==> src/rtl/lfsr_period_monitor.sv <==
// Measures the period of an LFSR sequence bus and flags zero lockup, stall or timeout.
// Optional `maximal` output is enabled by defining LFSR_PERIOD_MONITOR_MAXIMAL_EN.
module lfsr_period_monitor #(
  parameter int LARGURA    = 8,
  parameter int CONT_W     = 16,
  parameter int MAX_CICLOS = 1024
) (
  input  logic               clock,
  input  logic               reset,
  input  logic [LARGURA-1:0] sequencia,
  input  logic               iniciar,
  input  logic               ack,
  output logic [CONT_W-1:0]  periodo,
  output logic [1:0]         erro,
  output logic               valido,
  output logic               ocupado
`ifdef LFSR_PERIOD_MONITOR_MAXIMAL_EN
  ,
  output logic               maximal
`endif
);

  localparam logic [1:0] ST_IDLE  = 2'd0;
  localparam logic [1:0] ST_COUNT = 2'd1;
  localparam logic [1:0] ST_DONE  = 2'd2;

  localparam logic [1:0] ERR_OK      = 2'b00;
  localparam logic [1:0] ERR_ZERO    = 2'b01;
  localparam logic [1:0] ERR_STALL   = 2'b10;
  localparam logic [1:0] ERR_TIMEOUT = 2'b11;

  localparam logic [CONT_W-1:0] LIMITE = CONT_W'(MAX_CICLOS);

  logic [1:0]         estado_q, estado_d;
  logic [LARGURA-1:0] referencia_q, referencia_d;
  logic [LARGURA-1:0] anterior_q, anterior_d;
  logic [CONT_W-1:0]  contador_q, contador_d;
  logic [CONT_W-1:0]  periodo_q, periodo_d;
  logic [1:0]         erro_q, erro_d;
  logic               valido_q, valido_d;
  logic               ocupado_q, ocupado_d;
  logic [CONT_W-1:0]  passo_s;
  logic               fim_s;
  logic [1:0]         codigo_s;
`ifdef LFSR_PERIOD_MONITOR_MAXIMAL_EN
  localparam logic [CONT_W-1:0] PERIODO_MAX = CONT_W'((2 ** LARGURA) - 1);
  logic maximal_q, maximal_d;
`endif

  // Termination tests in priority order: zero, stall, reference match, timeout.
  always_comb begin
    passo_s  = contador_q + {{(CONT_W-1){1'b0}}, 1'b1};
    fim_s    = 1'b1;
    codigo_s = ERR_OK;
    if (sequencia == {LARGURA{1'b0}}) begin
      codigo_s = ERR_ZERO;
    end else if (sequencia == anterior_q) begin
      codigo_s = ERR_STALL;
    end else if (sequencia == referencia_q) begin
      codigo_s = ERR_OK;
    end else if (passo_s == LIMITE) begin
      codigo_s = ERR_TIMEOUT;
    end else begin
      fim_s = 1'b0;
    end
  end

  // Next-state and datapath update.
  always_comb begin
    estado_d     = estado_q;
    referencia_d = referencia_q;
    anterior_d   = anterior_q;
    contador_d   = contador_q;
    periodo_d    = periodo_q;
    erro_d       = erro_q;
`ifdef LFSR_PERIOD_MONITOR_MAXIMAL_EN
    maximal_d    = maximal_q;
`endif
    case (estado_q)
      ST_IDLE: begin
        if (iniciar) begin
          referencia_d = sequencia;
          anterior_d   = sequencia;
          contador_d   = {CONT_W{1'b0}};
          estado_d     = ST_COUNT;
        end else begin
          estado_d = ST_IDLE;
        end
      end
      ST_COUNT: begin
        if (fim_s) begin
          periodo_d = passo_s;
          erro_d    = codigo_s;
          estado_d  = ST_DONE;
`ifdef LFSR_PERIOD_MONITOR_MAXIMAL_EN
          maximal_d = (codigo_s == ERR_OK) && (passo_s == PERIODO_MAX);
`endif
        end else begin
          contador_d = passo_s;
          anterior_d = sequencia;
        end
      end
      ST_DONE: begin
        if (ack) begin
          estado_d = ST_IDLE;
`ifdef LFSR_PERIOD_MONITOR_MAXIMAL_EN
          maximal_d = 1'b0;
`endif
        end else begin
          estado_d = ST_DONE;
        end
      end
      default: begin
        estado_d = ST_IDLE;
      end
    endcase
    valido_d  = (estado_d == ST_DONE);
    ocupado_d = (estado_d == ST_COUNT);
  end

  // State registers with synchronous active-low reset.
  always_ff @(posedge clock) begin
    if (!reset) begin
      estado_q     <= ST_IDLE;
      referencia_q <= {LARGURA{1'b0}};
      anterior_q   <= {LARGURA{1'b0}};
      contador_q   <= {CONT_W{1'b0}};
      periodo_q    <= {CONT_W{1'b0}};
      erro_q       <= ERR_OK;
      valido_q     <= 1'b0;
      ocupado_q    <= 1'b0;
`ifdef LFSR_PERIOD_MONITOR_MAXIMAL_EN
      maximal_q    <= 1'b0;
`endif
    end else begin
      estado_q     <= estado_d;
      referencia_q <= referencia_d;
      anterior_q   <= anterior_d;
      contador_q   <= contador_d;
      periodo_q    <= periodo_d;
      erro_q       <= erro_d;
      valido_q     <= valido_d;
      ocupado_q    <= ocupado_d;
`ifdef LFSR_PERIOD_MONITOR_MAXIMAL_EN
      maximal_q    <= maximal_d;
`endif
    end
  end

  assign periodo = periodo_q;
  assign erro    = erro_q;
  assign valido  = valido_q;
  assign ocupado = ocupado_q;
`ifdef LFSR_PERIOD_MONITOR_MAXIMAL_EN
  assign maximal = maximal_q;
`endif

endmodule

==> config.mk <==
export PLATFORM = asap7
export DESIGN_NAME = lfsr_period_monitor
export DESIGN_NICKNAME = d
export VERILOG_FILES = /design/src/rtl/lfsr_period_monitor.sv
export SDC_FILE = /design/constraint.sdc
export NUM_CORES = 1
export LEC_CHECK = 0
export BUFFER_PORTS_ARGS = -buffer_cell BUFx4_ASAP7_75t_R
export CORE_MARGIN = 2
export CORE_UTILIZATION = 41
export CORNER = WC
export CTS_CLUSTER_DIAMETER = 10
export DETAILED_ROUTE_END_ITERATION = 16
export MAX_ROUTING_LAYER = M5
export PLACE_DENSITY = 0.58
export SLEW_MARGIN = 25
export SYNTH_ARGS = -nofsm -noshare
export SYNTH_HDL_FRONTEND = slang
export SYNTH_SLANG_ARGS = --single-unit
==> constraint.sdc <==
# times in ps, capacitances in fF
create_clock -name clock -period 775 [get_ports clock]
set_input_delay 193.75 -clock clock [delete_from_list [all_inputs] [get_ports clock]]
set_output_delay 193.75 -clock clock [all_outputs]
set_load 2 [all_outputs]
# Word level (Yosys, flattened, before mapping)
# Cells that the tools add are included.
[classes] addsub=1 eq_ne=9 muxes=18 n_reduce_logical=6
[ops] operator="$mux W16" count=2
[ops] operator="$pmux W16 S2" count=1
[ops] operator="$add A16 B1 Y16 const B" count=1
[ops] operator="$eq A16 B11 Y1 const B" count=1
[ops] operator="$eq A8 B8 Y1" count=2
[ops] operator="$mux W8" count=2
[ops] operator="$pmux W8 S2" count=1
[ops] operator="$mux W2" count=6
[ops] operator="$logic_not A8 Y1" count=1
[ops] operator="$pmux W2 S3" count=1
[ops] operator="$mux W1" count=5
[ops] operator="$eq A2 B1 Y1 const B" count=2
[ops] operator="$eq A2 B2 Y1 const B" count=2
[ops] operator="$ne A2 B2 Y1 const B" count=2
[ops] operator="$reduce_and A2 Y1" count=2
[ops] operator="$reduce_and A3 Y1" count=1
[ops] operator="$logic_not A2 Y1" count=1
[ops] operator="$reduce_bool A2 Y1" count=1
[word_totals] register_bits=54 input_bits=12 output_inout_bits=20 word_cells=42

# Logic depth before layout (Yosys ltp)
# Gate-level depths: netlist of the first run.
[logic_depth] ltp_word=9 depth_mapped=11 depth_no_buf=7

# Least setup slack after synthesis of the first run
# OpenSTA, ideal clock, no wires.
[synth_timing] kind="input port to flip-flop" start="in sequencia[7]" end="reg contador_q[8]" setup_time_ps=27.3 t_arrival_ps=571.9 setup_slack_ps=175.8 cell_stages=8 n_path_buf=2 path_cell_list="OR4x1 -> OR5x1 -> NAND3x1 -> OA21x2 -> BUFx12f -> AO21x1 -> AO32x1 -> BUFx3"
[synth_between] elab_chain_len=6 elab_cells_between_ends=8 cone_classes="eq/ne: 3; mux: 3; reduce/logical: 2"
[synth_rtl] element="start: declaration" line_no="10" rtl="input logic [LARGURA-1:0] sequencia,"
[synth_rtl] element="$eq A8 B8 Y1" line_no="59" rtl="end else if (sequencia == referencia_q) begin"
[synth_rtl] element="$mux W1" line_no="59"
[synth_rtl] element="$mux W1" line_no="57" rtl="end else if (sequencia == anterior_q) begin"
[synth_rtl] element="$mux W1 (*)" line_no="55" rtl="if (sequencia == {LARGURA{1'b0}}) begin"
[synth_rtl] element="$ne A2 B2 Y1 (no line) (*)"
[synth_rtl] element="$reduce_and A3 Y1 (no line) (*)"
[synth_rtl] element="end signal: assignment" line_no="127" rtl="contador_q <= {CONT_W{1'b0}};"
[synth_rtl] element="end signal: assignment" line_no="139" rtl="contador_q <= contador_d;"
[synth_rtl] element="end: declaration" line_no="37" rtl="logic [CONT_W-1:0] contador_q, contador_d;"
# Mark *: on every way between the ends. The rest lies on a longest branch, timed or not.
# A chain may end at the register's enable or synchronous reset.

# Final worst setup path of the first run
[layout_timing] start="reg contador_q[1]" end="reg periodo_q[8], in the netlist periodo[8]"
[layout_between] elab_chain_len=7
[layout_rtl] element="$add A16 B1 Y16 (*)" line_no="52" rtl="passo_s = contador_q + {{(CONT_W-1){1'b0}}, 1'b1};"
[layout_rtl] element="$eq A16 B11 Y1" line_no="61" rtl="end else if (passo_s == LIMITE) begin"
[layout_rtl] element="$mux W1" line_no="61"
[layout_rtl] element="$mux W1" line_no="59"
[layout_rtl] element="$mux W1" line_no="57"
[layout_rtl] element="$mux W1" line_no="55"
[layout_rtl] element="$reduce_and A2 Y1 (no line)"
[layout_rtl] element="end signal: assignment" line_no="128" rtl="periodo_q <= {CONT_W{1'b0}};"
[layout_rtl] element="end signal: assignment" line_no="140" rtl="periodo_q <= periodo_d;"
[layout_rtl] element="end: declaration" line_no="38" rtl="logic [CONT_W-1:0] periodo_q, periodo_d;"
# Marks and branches as above.

==> impl_metrics.yaml, run 1 <==
power:
  peakVddDrop_mv: 0.749
  leakagePower_nw: 593
  power_mw: 0.115
  power-per-cell-area_nw_per_um2: 2580
clocking:
  clockRootBuffer: "BUFx2"
  cts.hold.buffers_added: 0
  htreeDepth: 2
  clock_sinks: 52
  cts_setup_buffers: 0
  cts_resized: 0
  clk_latency_ps: 89
  cts_buffers: 5
  cts_tree: "built"
  cts_buffer_depth: 2
  clk_pin_slew_ps: 71
finish:
  antenna_cells: 0
  final_cells: 405
  synthToLayoutAreaGrowth_pct: 2.38
  drive_above_1_share: 0.411
  nNetsFinal: 343
  fin_util: 0.437
synthesis:
  synthCells: 343
  synth_comb_area_leader: "simple AND/OR/NAND/NOR gates"
  synth_xor_area_frac: 0.0812
  syn_avg_cell_area_sq_um: 0.127
  synth-simple-area-share: 0.220
  async_reset_ff_frac: 0
  synth_compound_area_frac: 0.194
  ys_seq_elements: 52
  yosysMostFrequentCell: "DFFHQNx1"
  yosysTopAreaCell: "DFFHQNx1"
  yosys-top-cells-area: "DFFHQNx1 35%, OA211x2 7.5%, XOR2x2 7.0%"
  synth_commonest_cells: "52 x DFFHQNx1, 34 x INVx1, 29 x BUFx2"
  ys_seq_area_frac: 0.349
  netlist_area_sq_um: 43.5
  syn_nets: 355
  yosys.area.top_type_share: 0.349
  synth-adder-area-share: 0
  yosys_warnings: 1
  ys_types: 30
  yosys_most_used_dff: "DFFHQNx1"
global_routing:
  grt_pass1_wl_um: 1150
  grt_pass1_vias: 2391
  track_usage: 0.0547
  grt_max_degree: 62
  use_m3: 0.0780
  grt_use_m2: 0.0966
  top_usage_layer: "M2"
  grt-ovfl-total: 0
  m4_usage: 0.0165
floorplanning:
  die_area_sq_um: 204
  num_io_pins: 32
  rows: 37
  start_util: 0.426
  core_area_sq_um: 102
  die_x_um: 14.3
  die_height_um: 14.3
status:
  status: "complete, no violations"
worst_hold_path:
  whs_path_depth: 2
  hold_path_class: "flip-flop to flip-flop"
  holdPathEnd: "erro[0]"
  hold_start: "erro[0]"
setup_path:
  r2r.worst_path.cells: 7
  crit_chain: "OR4x2 > OR2x2 > OR3x1 > AOI221x1 > OA21x2 > AND3x1 > OA21x2"
  slowest_delay_ps: 129
  critPathKind: "flip-flop to flip-flop"
  ff2ff_setup_slack_ps: 134
  crit_slowest_cell: "DFFHQNx1"
  cp_top_family: "simple AND/OR/NAND/NOR gates"
  r2r_end: "periodo[8]"
  crit_fanout: 22
  cp_data_required_time_ps: 842
  cp_common_cell: "OA21x2"
  worst-path-buf-inv: 0
  setup.worst_path.start_class: "flip-flop"
  reg2reg_from: "contador_q[1]"
  end_kind: "flip-flop"
  cp.arrival_ps: 708
routing:
  via_per_inst: 6.39
  wl_per_cell_um: 1.75
  vias: 2588
  dr.pass1.iters: 4
  drt.antenna.violating_nets: 0
  routed_wl_um: 710
  drt-initial-drc-count: 66
  drc: 0
timing:
  worstMarginPinSlew_ps: 167
  fin_crit_sh: 0.827
  drv_slew: 0
  fin_crit_ps: 641
  final.setup_skew_ps: 11.4
  slew_headroom: 0.479
  rsz0062_at_grt: "no"
  hold_viol: 0
  fmax_mhz: 1560
  holdWs_ps: 103
  tns_ps: 0
  setup_viol: 0
placement:
  place_inst: 398
  io_buffers: 31
  hpwl_um: 503
  gp_congestion: 0.552
job:
  drv_cap: 0
[final cells by class]
| class | instances | area [sq um] |
|---|---|---|
| clock buffers | 7 | 0.598 |
| fillers | 543 | 57.4 |
| inverters | 34 | 1.49 |
| multi-input cells | 203 | 21.5 |
| flip-flops and latches | 52 | 15.2 |
| well taps | 74 | 2.16 |
| repair buffers | 35 | 3.57 |
[registers in the layout, summed over array words and instances, names as in the netlist]
name	flops
valido	1
contador_q	16
periodo	16
erro	2
anterior_q	8
ocupado	1
referencia_q	8
[per-layer routing]
metal / up-vias / wire (um) / part of all wire
M2: 1407 / 321 / 0.45
M4: 22 / 37 / 0.052
M7: - / 0 / 0
M6: 0 / 0 / 0
M1: 1097 / - / -
M5: 0 / 23 / 0.032
M3: 62 / 328 / 0.46
[worst reg2reg max path, stage by stage, from the launching register on]
cell and delay, ps:
DFFHQNx1 129, OR4x2 100, OR2x2 63, OR3x1 59
AOI221x1 67, OA21x2 109, AND3x1 62, OA21x2 32
[metrics by stage]
stage	cell area, sq um	setup slack [ps]
after floorplan	43.5	176
after global placement	43.7	113
after detailed placement	43.9	107
after CTS	44.5	129
after global routing	44.5	107
final	44.5	134
[power by group]
group	internal [mW]	total, mW	switching [mW]
Clock	0.00886	0.0282	0.0193
Combinational	0.0104	0.0199	0.00904
Sequential	0.0651	0.0670	0.00175
Total	0.0844	0.115	0.0301
[cells in the final DEF (no fill, tap or decap)]
master / netlist / routed
OA21x2: 19 / 19
OA211x2: 28 / 28
OR3x1: 9 / 9
OR2x2: 9 / 9
NAND2x1: 26 / 26
AO32x1: 8 / 8
AND4x1: 6 / 6
OR4x2: 2 / 2
AO21x1: 10 / 10
AOI21x1: 1 / 1
BUFx4f: 0 / 3
INVx1: 34 / 34
AO221x1: 1 / 1
NOR2x1: 14 / 14
AND5x1: 1 / 1
BUFx4: 0 / 31
AND2x2: 12 / 12
BUFx2: 29 / 7
XNOR2x2: 3 / 3
AOI22x1: 1 / 1
BUFx6f: 14 / 1
OR5x1: 1 / 1
OR2x4: 2 / 2
AOI221x1: 1 / 1
OAI21x1: 7 / 7
OR4x1: 3 / 3
NAND3x1: 1 / 1
DFFHQNx1: 52 / 52
AND3x1: 19 / 19
XOR2x2: 19 / 19
[cells by family after synthesis]
logic type / after synthesis
flops: 52
xor+xnor: 22
simple gates: 105
buf+inv: 88
compound gates: 76
[how the worst max path moves through the flow]
stage	from	to	slack [ps]	cells past startpoint
after detailed placement	sequencia[7]	contador_q[4]	107	7
after global placement	sequencia[7]	contador_q[6]	113	7
after CTS	contador_q[1]	periodo[8]	129	7
after global routing	contador_q[1]	periodo[8]	107	7
final	contador_q[1]	periodo[8]	134	7
after floorplan	sequencia[7]	contador_q[8]	176	8
(Power assumes the default switching activity.)
==> run 2, diff against run 1 <==
clock period = 600 ps   (was 775 ps; I/O delays follow)
==> run 2 against run 1 <==
Clock skew grew 1.1 ps; global-route usage grew 0.098 points; maximum frequency is 11% higher; sequential share of layout area decreased by 0.99 points; register-to-register slack worse by 110 ps; count of clock-buffer cells in the layout up 1; clock power is 61% higher; non-clock buffer count increased by 14; critical endpoint is now periodo[7].
==> impl_metrics.yaml, run 2 (synthesis gave the netlist of run 1 again) <==
status:
  status: "complete, no violations"
power:
  seqPwrFrac: 0.547
  leakagePower_nw: 624
  pwr-share-clk: 0.288
  p_int_mw: 0.118
  power-per-cell-area_nw_per_um2: 3450
  comb_power_share: 0.165
  swShare: 0.250
  power_mw: 0.158
  peakVddDrop_mv: 1.15
  p_sw_mw: 0.0395
worst_hold_path:
  hold_path_class: "flip-flop to flip-flop"
  whs_path_depth: 2
global_routing:
  grt_pass1_vias: 2488
  grt-ovfl-total: 0
  grt_max_degree: 62
  track_usage: 0.0556
  top_usage_layer: "M2"
  grt_pass1_wl_um: 1180
  m4_usage: 0.0161
  use_m3: 0.0840
  grt_use_m2: 0.0939
floorplanning:
  core_area_sq_um: 102
  start_util: 0.426
  die_height_um: 14.3
  num_io_pins: 32
  rows: 37
  die_x_um: 14.3
  die_area_sq_um: 204
placement:
  gp_congestion: 0.558
  io_buffers: 31
  placed_area_sq_um: 45.0
  place_inst: 412
  pre_cts_slack_ps: 8.36
  hpwl_um: 520
finish:
  fin_area_sq_um: 45.8
  seqCellArea_sq_um: 15.2
  fillers: 539
  drive_above_1_share: 0.436
  nNetsFinal: 357
  multiInputGateArea_sq_um: 21.5
  synthToLayoutAreaGrowth_pct: 5.43
  final_common_cell: "DFFHQNx1"
  fin_util: 0.450
  antenna_cells: 0
  final_cell_mix: "52 x DFFHQNx1, 34 x INVx1, 31 x BUFx4, 28 x OA211x2, 26 x NAND2x1"
  final_cells: 420
clocking:
  cts_buffer_depth: 2
  cts_buffers: 5
  clk_pin_slew_ps: 74
  cts_setup_buffers: 0
  htreeDepth: 2
  cts_resized: 0
  cts.hold.buffers_added: 0
  clk_latency_ps: 88
  clock_sinks: 52
  cts_tree: "built"
  clockRootBuffer: "BUFx2"
timing:
  worstMarginPinSlew_ps: 175
  tns_ps: 0
  hold_viol: 0
  rsz0062_at_grt: "no"
  fmax_mhz: 1730
  final.setup_skew_ps: 12.5
  holdWs_ps: 101
  layout_setup_ws_ps: 21.2
  drv_slew: 0
  fin_crit_ps: 579
  slew_headroom: 0.453
  fin_crit_sh: 0.965
  setup_viol: 0
setup_path:
  critPathKind: "flip-flop to flip-flop"
  r2r.worst_path.cells: 8
  crit_start: "contador_q[4]"
  reg2reg_from: "contador_q[4]"
  setup.worst_path.end: "periodo[7]"
  end_kind: "flip-flop"
  crit_slowest_cell: "DFFHQNx1"
  setup.worst_path.start_class: "flip-flop"
  cp.arrival_ps: 646
  crit_chain: "OR4x1 > OR2x2 > OAI21x1 > AOI221x1 > BUFx2 > OAI21x1 > OR2x2 > OA211x2"
  r2r_end: "periodo[7]"
  slowest_delay_ps: 117
  crit_fanout: 13
  cp_data_required_time_ps: 667
  ff2ff_setup_slack_ps: 21
routing:
  wl_per_cell_um: 1.74
  drt.antenna.violating_nets: 0
  drt-initial-drc-count: 148
  dr.pass1.iters: 3
  m4_length_um: 43
  m2Wirelength_um: 313
  routed_wl_um: 731
  vias: 2663
  via_per_inst: 6.34
  drc: 0
  wl_m3_um: 351
job:
  drv_cap: 0
## run 2: changes by cell type in the layout (fill, tap and decap cells not counted)
cell / previous run / this run
BUFx2: 7 / 20
BUFx4f: 3 / 1
BUFx5: 0 / 1
BUFx3: 0 / 1
BUFx10: 0 / 2
## run 2: metal layers
metal / share of wire / up-vias
M7: 0 / -
M3: 0.48 / 76
M5: 0.031 / 0
M2: 0.43 / 1439
M6: 0 / 0
M1: - / 1126
M4: 0.059 / 22
## run 2: how the worst min path moves through the flow
stage,slack [ps],start,to
finish,101,erro[0],erro[0]
global route,105,erro[0],erro[0]
CTS,102,erro[0],erro[0]
detailed placement,103,erro[0],erro[0]
global placement,104,erro[0],erro[0]
floorplan,111,erro[0],erro[0]
## run 2: layout make-up
class / instances / share of cell area
clock buffer: 8 / 0.0194
multi-input combinational: 203 / 0.470
tap: 74 / 0.0471
timing repair buffer: 49 / 0.101
sequential: 52 / 0.331
inverter: 34 / 0.0324
## run 2: critical path: cells and delay by family, from the launching register on
kind | cells | cell delay (ps)
AND/OR/NAND/NOR | 3 | 196
AO/OA/AOI/OAI | 4 | 191
flip-flops | 1 | 117
buffers and inverters | 1 | 51
## run 2: power groups by stage
| stage | combinational [mW] | sequential, mW | clock [mW] |
|---|---|---|---|
| after global routing | 0.0275 | 0.0867 | 0.0490 |
| final | 0.0262 | 0.0865 | 0.0455 |
| after CTS | 0.0264 | 0.0865 | 0.0463 |
| after floorplan | 0.0270 | 0.0896 | 0 |
| after detailed placement | 0.0262 | 0.0898 | 0 |
| after global placement | 0.0261 | 0.0898 | 0 |
==> run 3, diff against run 2 <==
CORE_MARGIN = 1.2   (was 2)
==> run 3 against run 2 <==
Sequential power about the same; count of clock-buffer cells in the layout did not move; die area down 21%; first-iteration DRC count down 47%; register-to-register slack improved by 15 ps; critical path depth is 1 higher; largest power group unchanged; critical path type unchanged; clock skew is 1.5 ps lower; non-clock buffer count rose by 1; wire length shrank 4.5%; maximum frequency is 2.7% higher; design area up 0.19%.
==> impl_metrics.yaml, run 3 (synthesis gave the netlist of run 1 again) <==
status:
  status: "complete, no violations"
timing:
  fin_crit_ps: 563
  tns_ps: 0
  worstMarginPinSlew_ps: 151
  setup_viol: 0
  drv_slew: 0
  fmax_mhz: 1770
  final.setup_skew_ps: 11.0
  fin_crit_sh: 0.939
  rsz0062_at_grt: "no"
  slew_headroom: 0.527
  layout_setup_ws_ps: 36.6
  hold_viol: 0
power:
  peakVddDrop_mv: 1.35
  leakagePower_nw: 627
  power-per-cell-area_nw_per_um2: 3440
finish:
  antenna_cells: 0
  nNetsFinal: 358
  final_cell_mix: "52 x DFFHQNx1, 34 x INVx1, 31 x BUFx4, 28 x OA211x2, 26 x NAND2x1"
  fillers: 535
  final_common_cell: "DFFHQNx1"
  fin_util: 0.450
  drive_above_1_share: 0.438
  synthToLayoutAreaGrowth_pct: 5.63
global_routing:
  grt_pass1_wl_um: 1170
  grt_pass1_vias: 2600
  grt-ovfl-total: 0
  track_usage: 0.0699
  grt_max_degree: 62
worst_hold_path:
  whs_path_depth: 2
  holdPathEnd: "erro[0]"
  hold_path_class: "flip-flop to flip-flop"
  hold_start: "erro[0]"
floorplanning:
  die_x_um: 12.7
  start_util: 0.426
  core_area_sq_um: 102
  die_area_sq_um: 161
  num_io_pins: 32
  die_height_um: 12.7
  rows: 37
routing:
  dr.pass1.iters: 3
  via_per_inst: 6.25
  drc: 0
  wl_per_cell_um: 1.66
  vias: 2632
  drt.antenna.violating_nets: 0
  drt-initial-drc-count: 79
  routed_wl_um: 698
setup_path:
  crit_fanout: 8
  r2r_end: "contador_q[6]"
  critPathKind: "flip-flop to flip-flop"
  setup.worst_path.start_class: "flip-flop"
  slowest_delay_ps: 97
  r2r.worst_path.cells: 9
  end_kind: "flip-flop"
  cp.arrival_ps: 628
  cp_data_required_time_ps: 664
  crit_slowest_cell: "DFFHQNx1"
  crit_chain: "OR4x1 > OR4x2 > OR3x1 > AOI221x1 > BUFx2 > OA21x2 > BUFx3 > AO21x1 > AO32x1"
  ff2ff_setup_slack_ps: 37
  reg2reg_from: "contador_q[11]"
clocking:
  cts_buffer_depth: 2
  clk_latency_ps: 88
  cts_buffers: 5
  cts.hold.buffers_added: 0
  cts_resized: 0
  htreeDepth: 2
  clk_pin_slew_ps: 76
  clock_sinks: 52
  cts_tree: "built"
  clockRootBuffer: "BUFx2"
placement:
  pre_cts_slack_ps: 12.1
  hpwl_um: 493
  gp_congestion: 0.547
  io_buffers: 31
job:
  drv_cap: 0
run 3: changes by cell type in the layout (fill, tap and decap cells not counted), sizes merged:
cell  delta
BUF      +1
run 3: worst max path at each step:
stage / from / to / slack [ps] / cells past startpoint
finish: contador_q[11] / contador_q[6] / 37 / 9
global route: contador_q[4] / contador_q[10] / 18 / 9
CTS: contador_q[4] / periodo[3] / 14 / 8
detailed placement: sequencia[7] / periodo[13] / 12 / 8
global placement: sequencia[7] / periodo[13] / 14 / 8
floorplan: contador_q[1] / contador_q[8] / 7 / 11
run 3: stage by stage:
step	cell area (sq um)	hold slack [ps]	power (mW)	instances
global placement	44.9	101	0.116	412
floorplan	43.5	111	0.117	343
CTS	45.8	99.7	0.159	420
detailed placement	44.9	101	0.116	412
global route	45.9	102	0.163	421
finish	45.9	99.2	0.158	421
run 3: power breakdown:
| part | total, mW | switching (mW) | internal, mW |
|---|---|---|---|
| clock | 0.0456 | 0.0255 | 0.0201 |
| sequential | 0.0865 | 0.00216 | 0.0842 |
| combinational | 0.0259 | 0.0119 | 0.0136 |
| total | 0.158 | 0.0395 | 0.118 |
run 3: repair_timing:
| item | in CTS | in global routing |
|---|---|---|
| endpoints found under the setup margin | 0 | 3 |
| setup buffers | 0 | 1 |
| hold endpoints to repair | 0 | 0 |
run 3: layer usage:
| metal | track usage | up-vias | wire length (um) |
|---|---|---|---|
| M7 | - | - | 0 |
| M5 | 0.0143 | 0 | 18 |
| M1 | - | 1128 | - |
| M6 | - | 0 | 0 |
| M2 | 0.123 | 1410 | 311 |
| M3 | 0.109 | 73 | 339 |
| M4 | 0.0153 | 21 | 29 |
run 3: critical path, delay by kind of cell (launching register included):
family | cells | cell delay (ps)
buffers and inverters | 2 | 87
AO/OA/AOI/OAI | 4 | 140
AND/OR/NAND/NOR | 3 | 213
flip-flops | 1 | 97
run 3: final cells by class:
cell class / count / area, sq um / area share
clock buffer: 8 / 0.889 / 0.0194
sequential: 52 / 15.2 / 0.330
multi-input combinational: 203 / 21.5 / 0.469
tap: 74 / 2.16 / 0.0470
timing repair buffer: 50 / 4.69 / 0.102
inverter: 34 / 1.49 / 0.0324
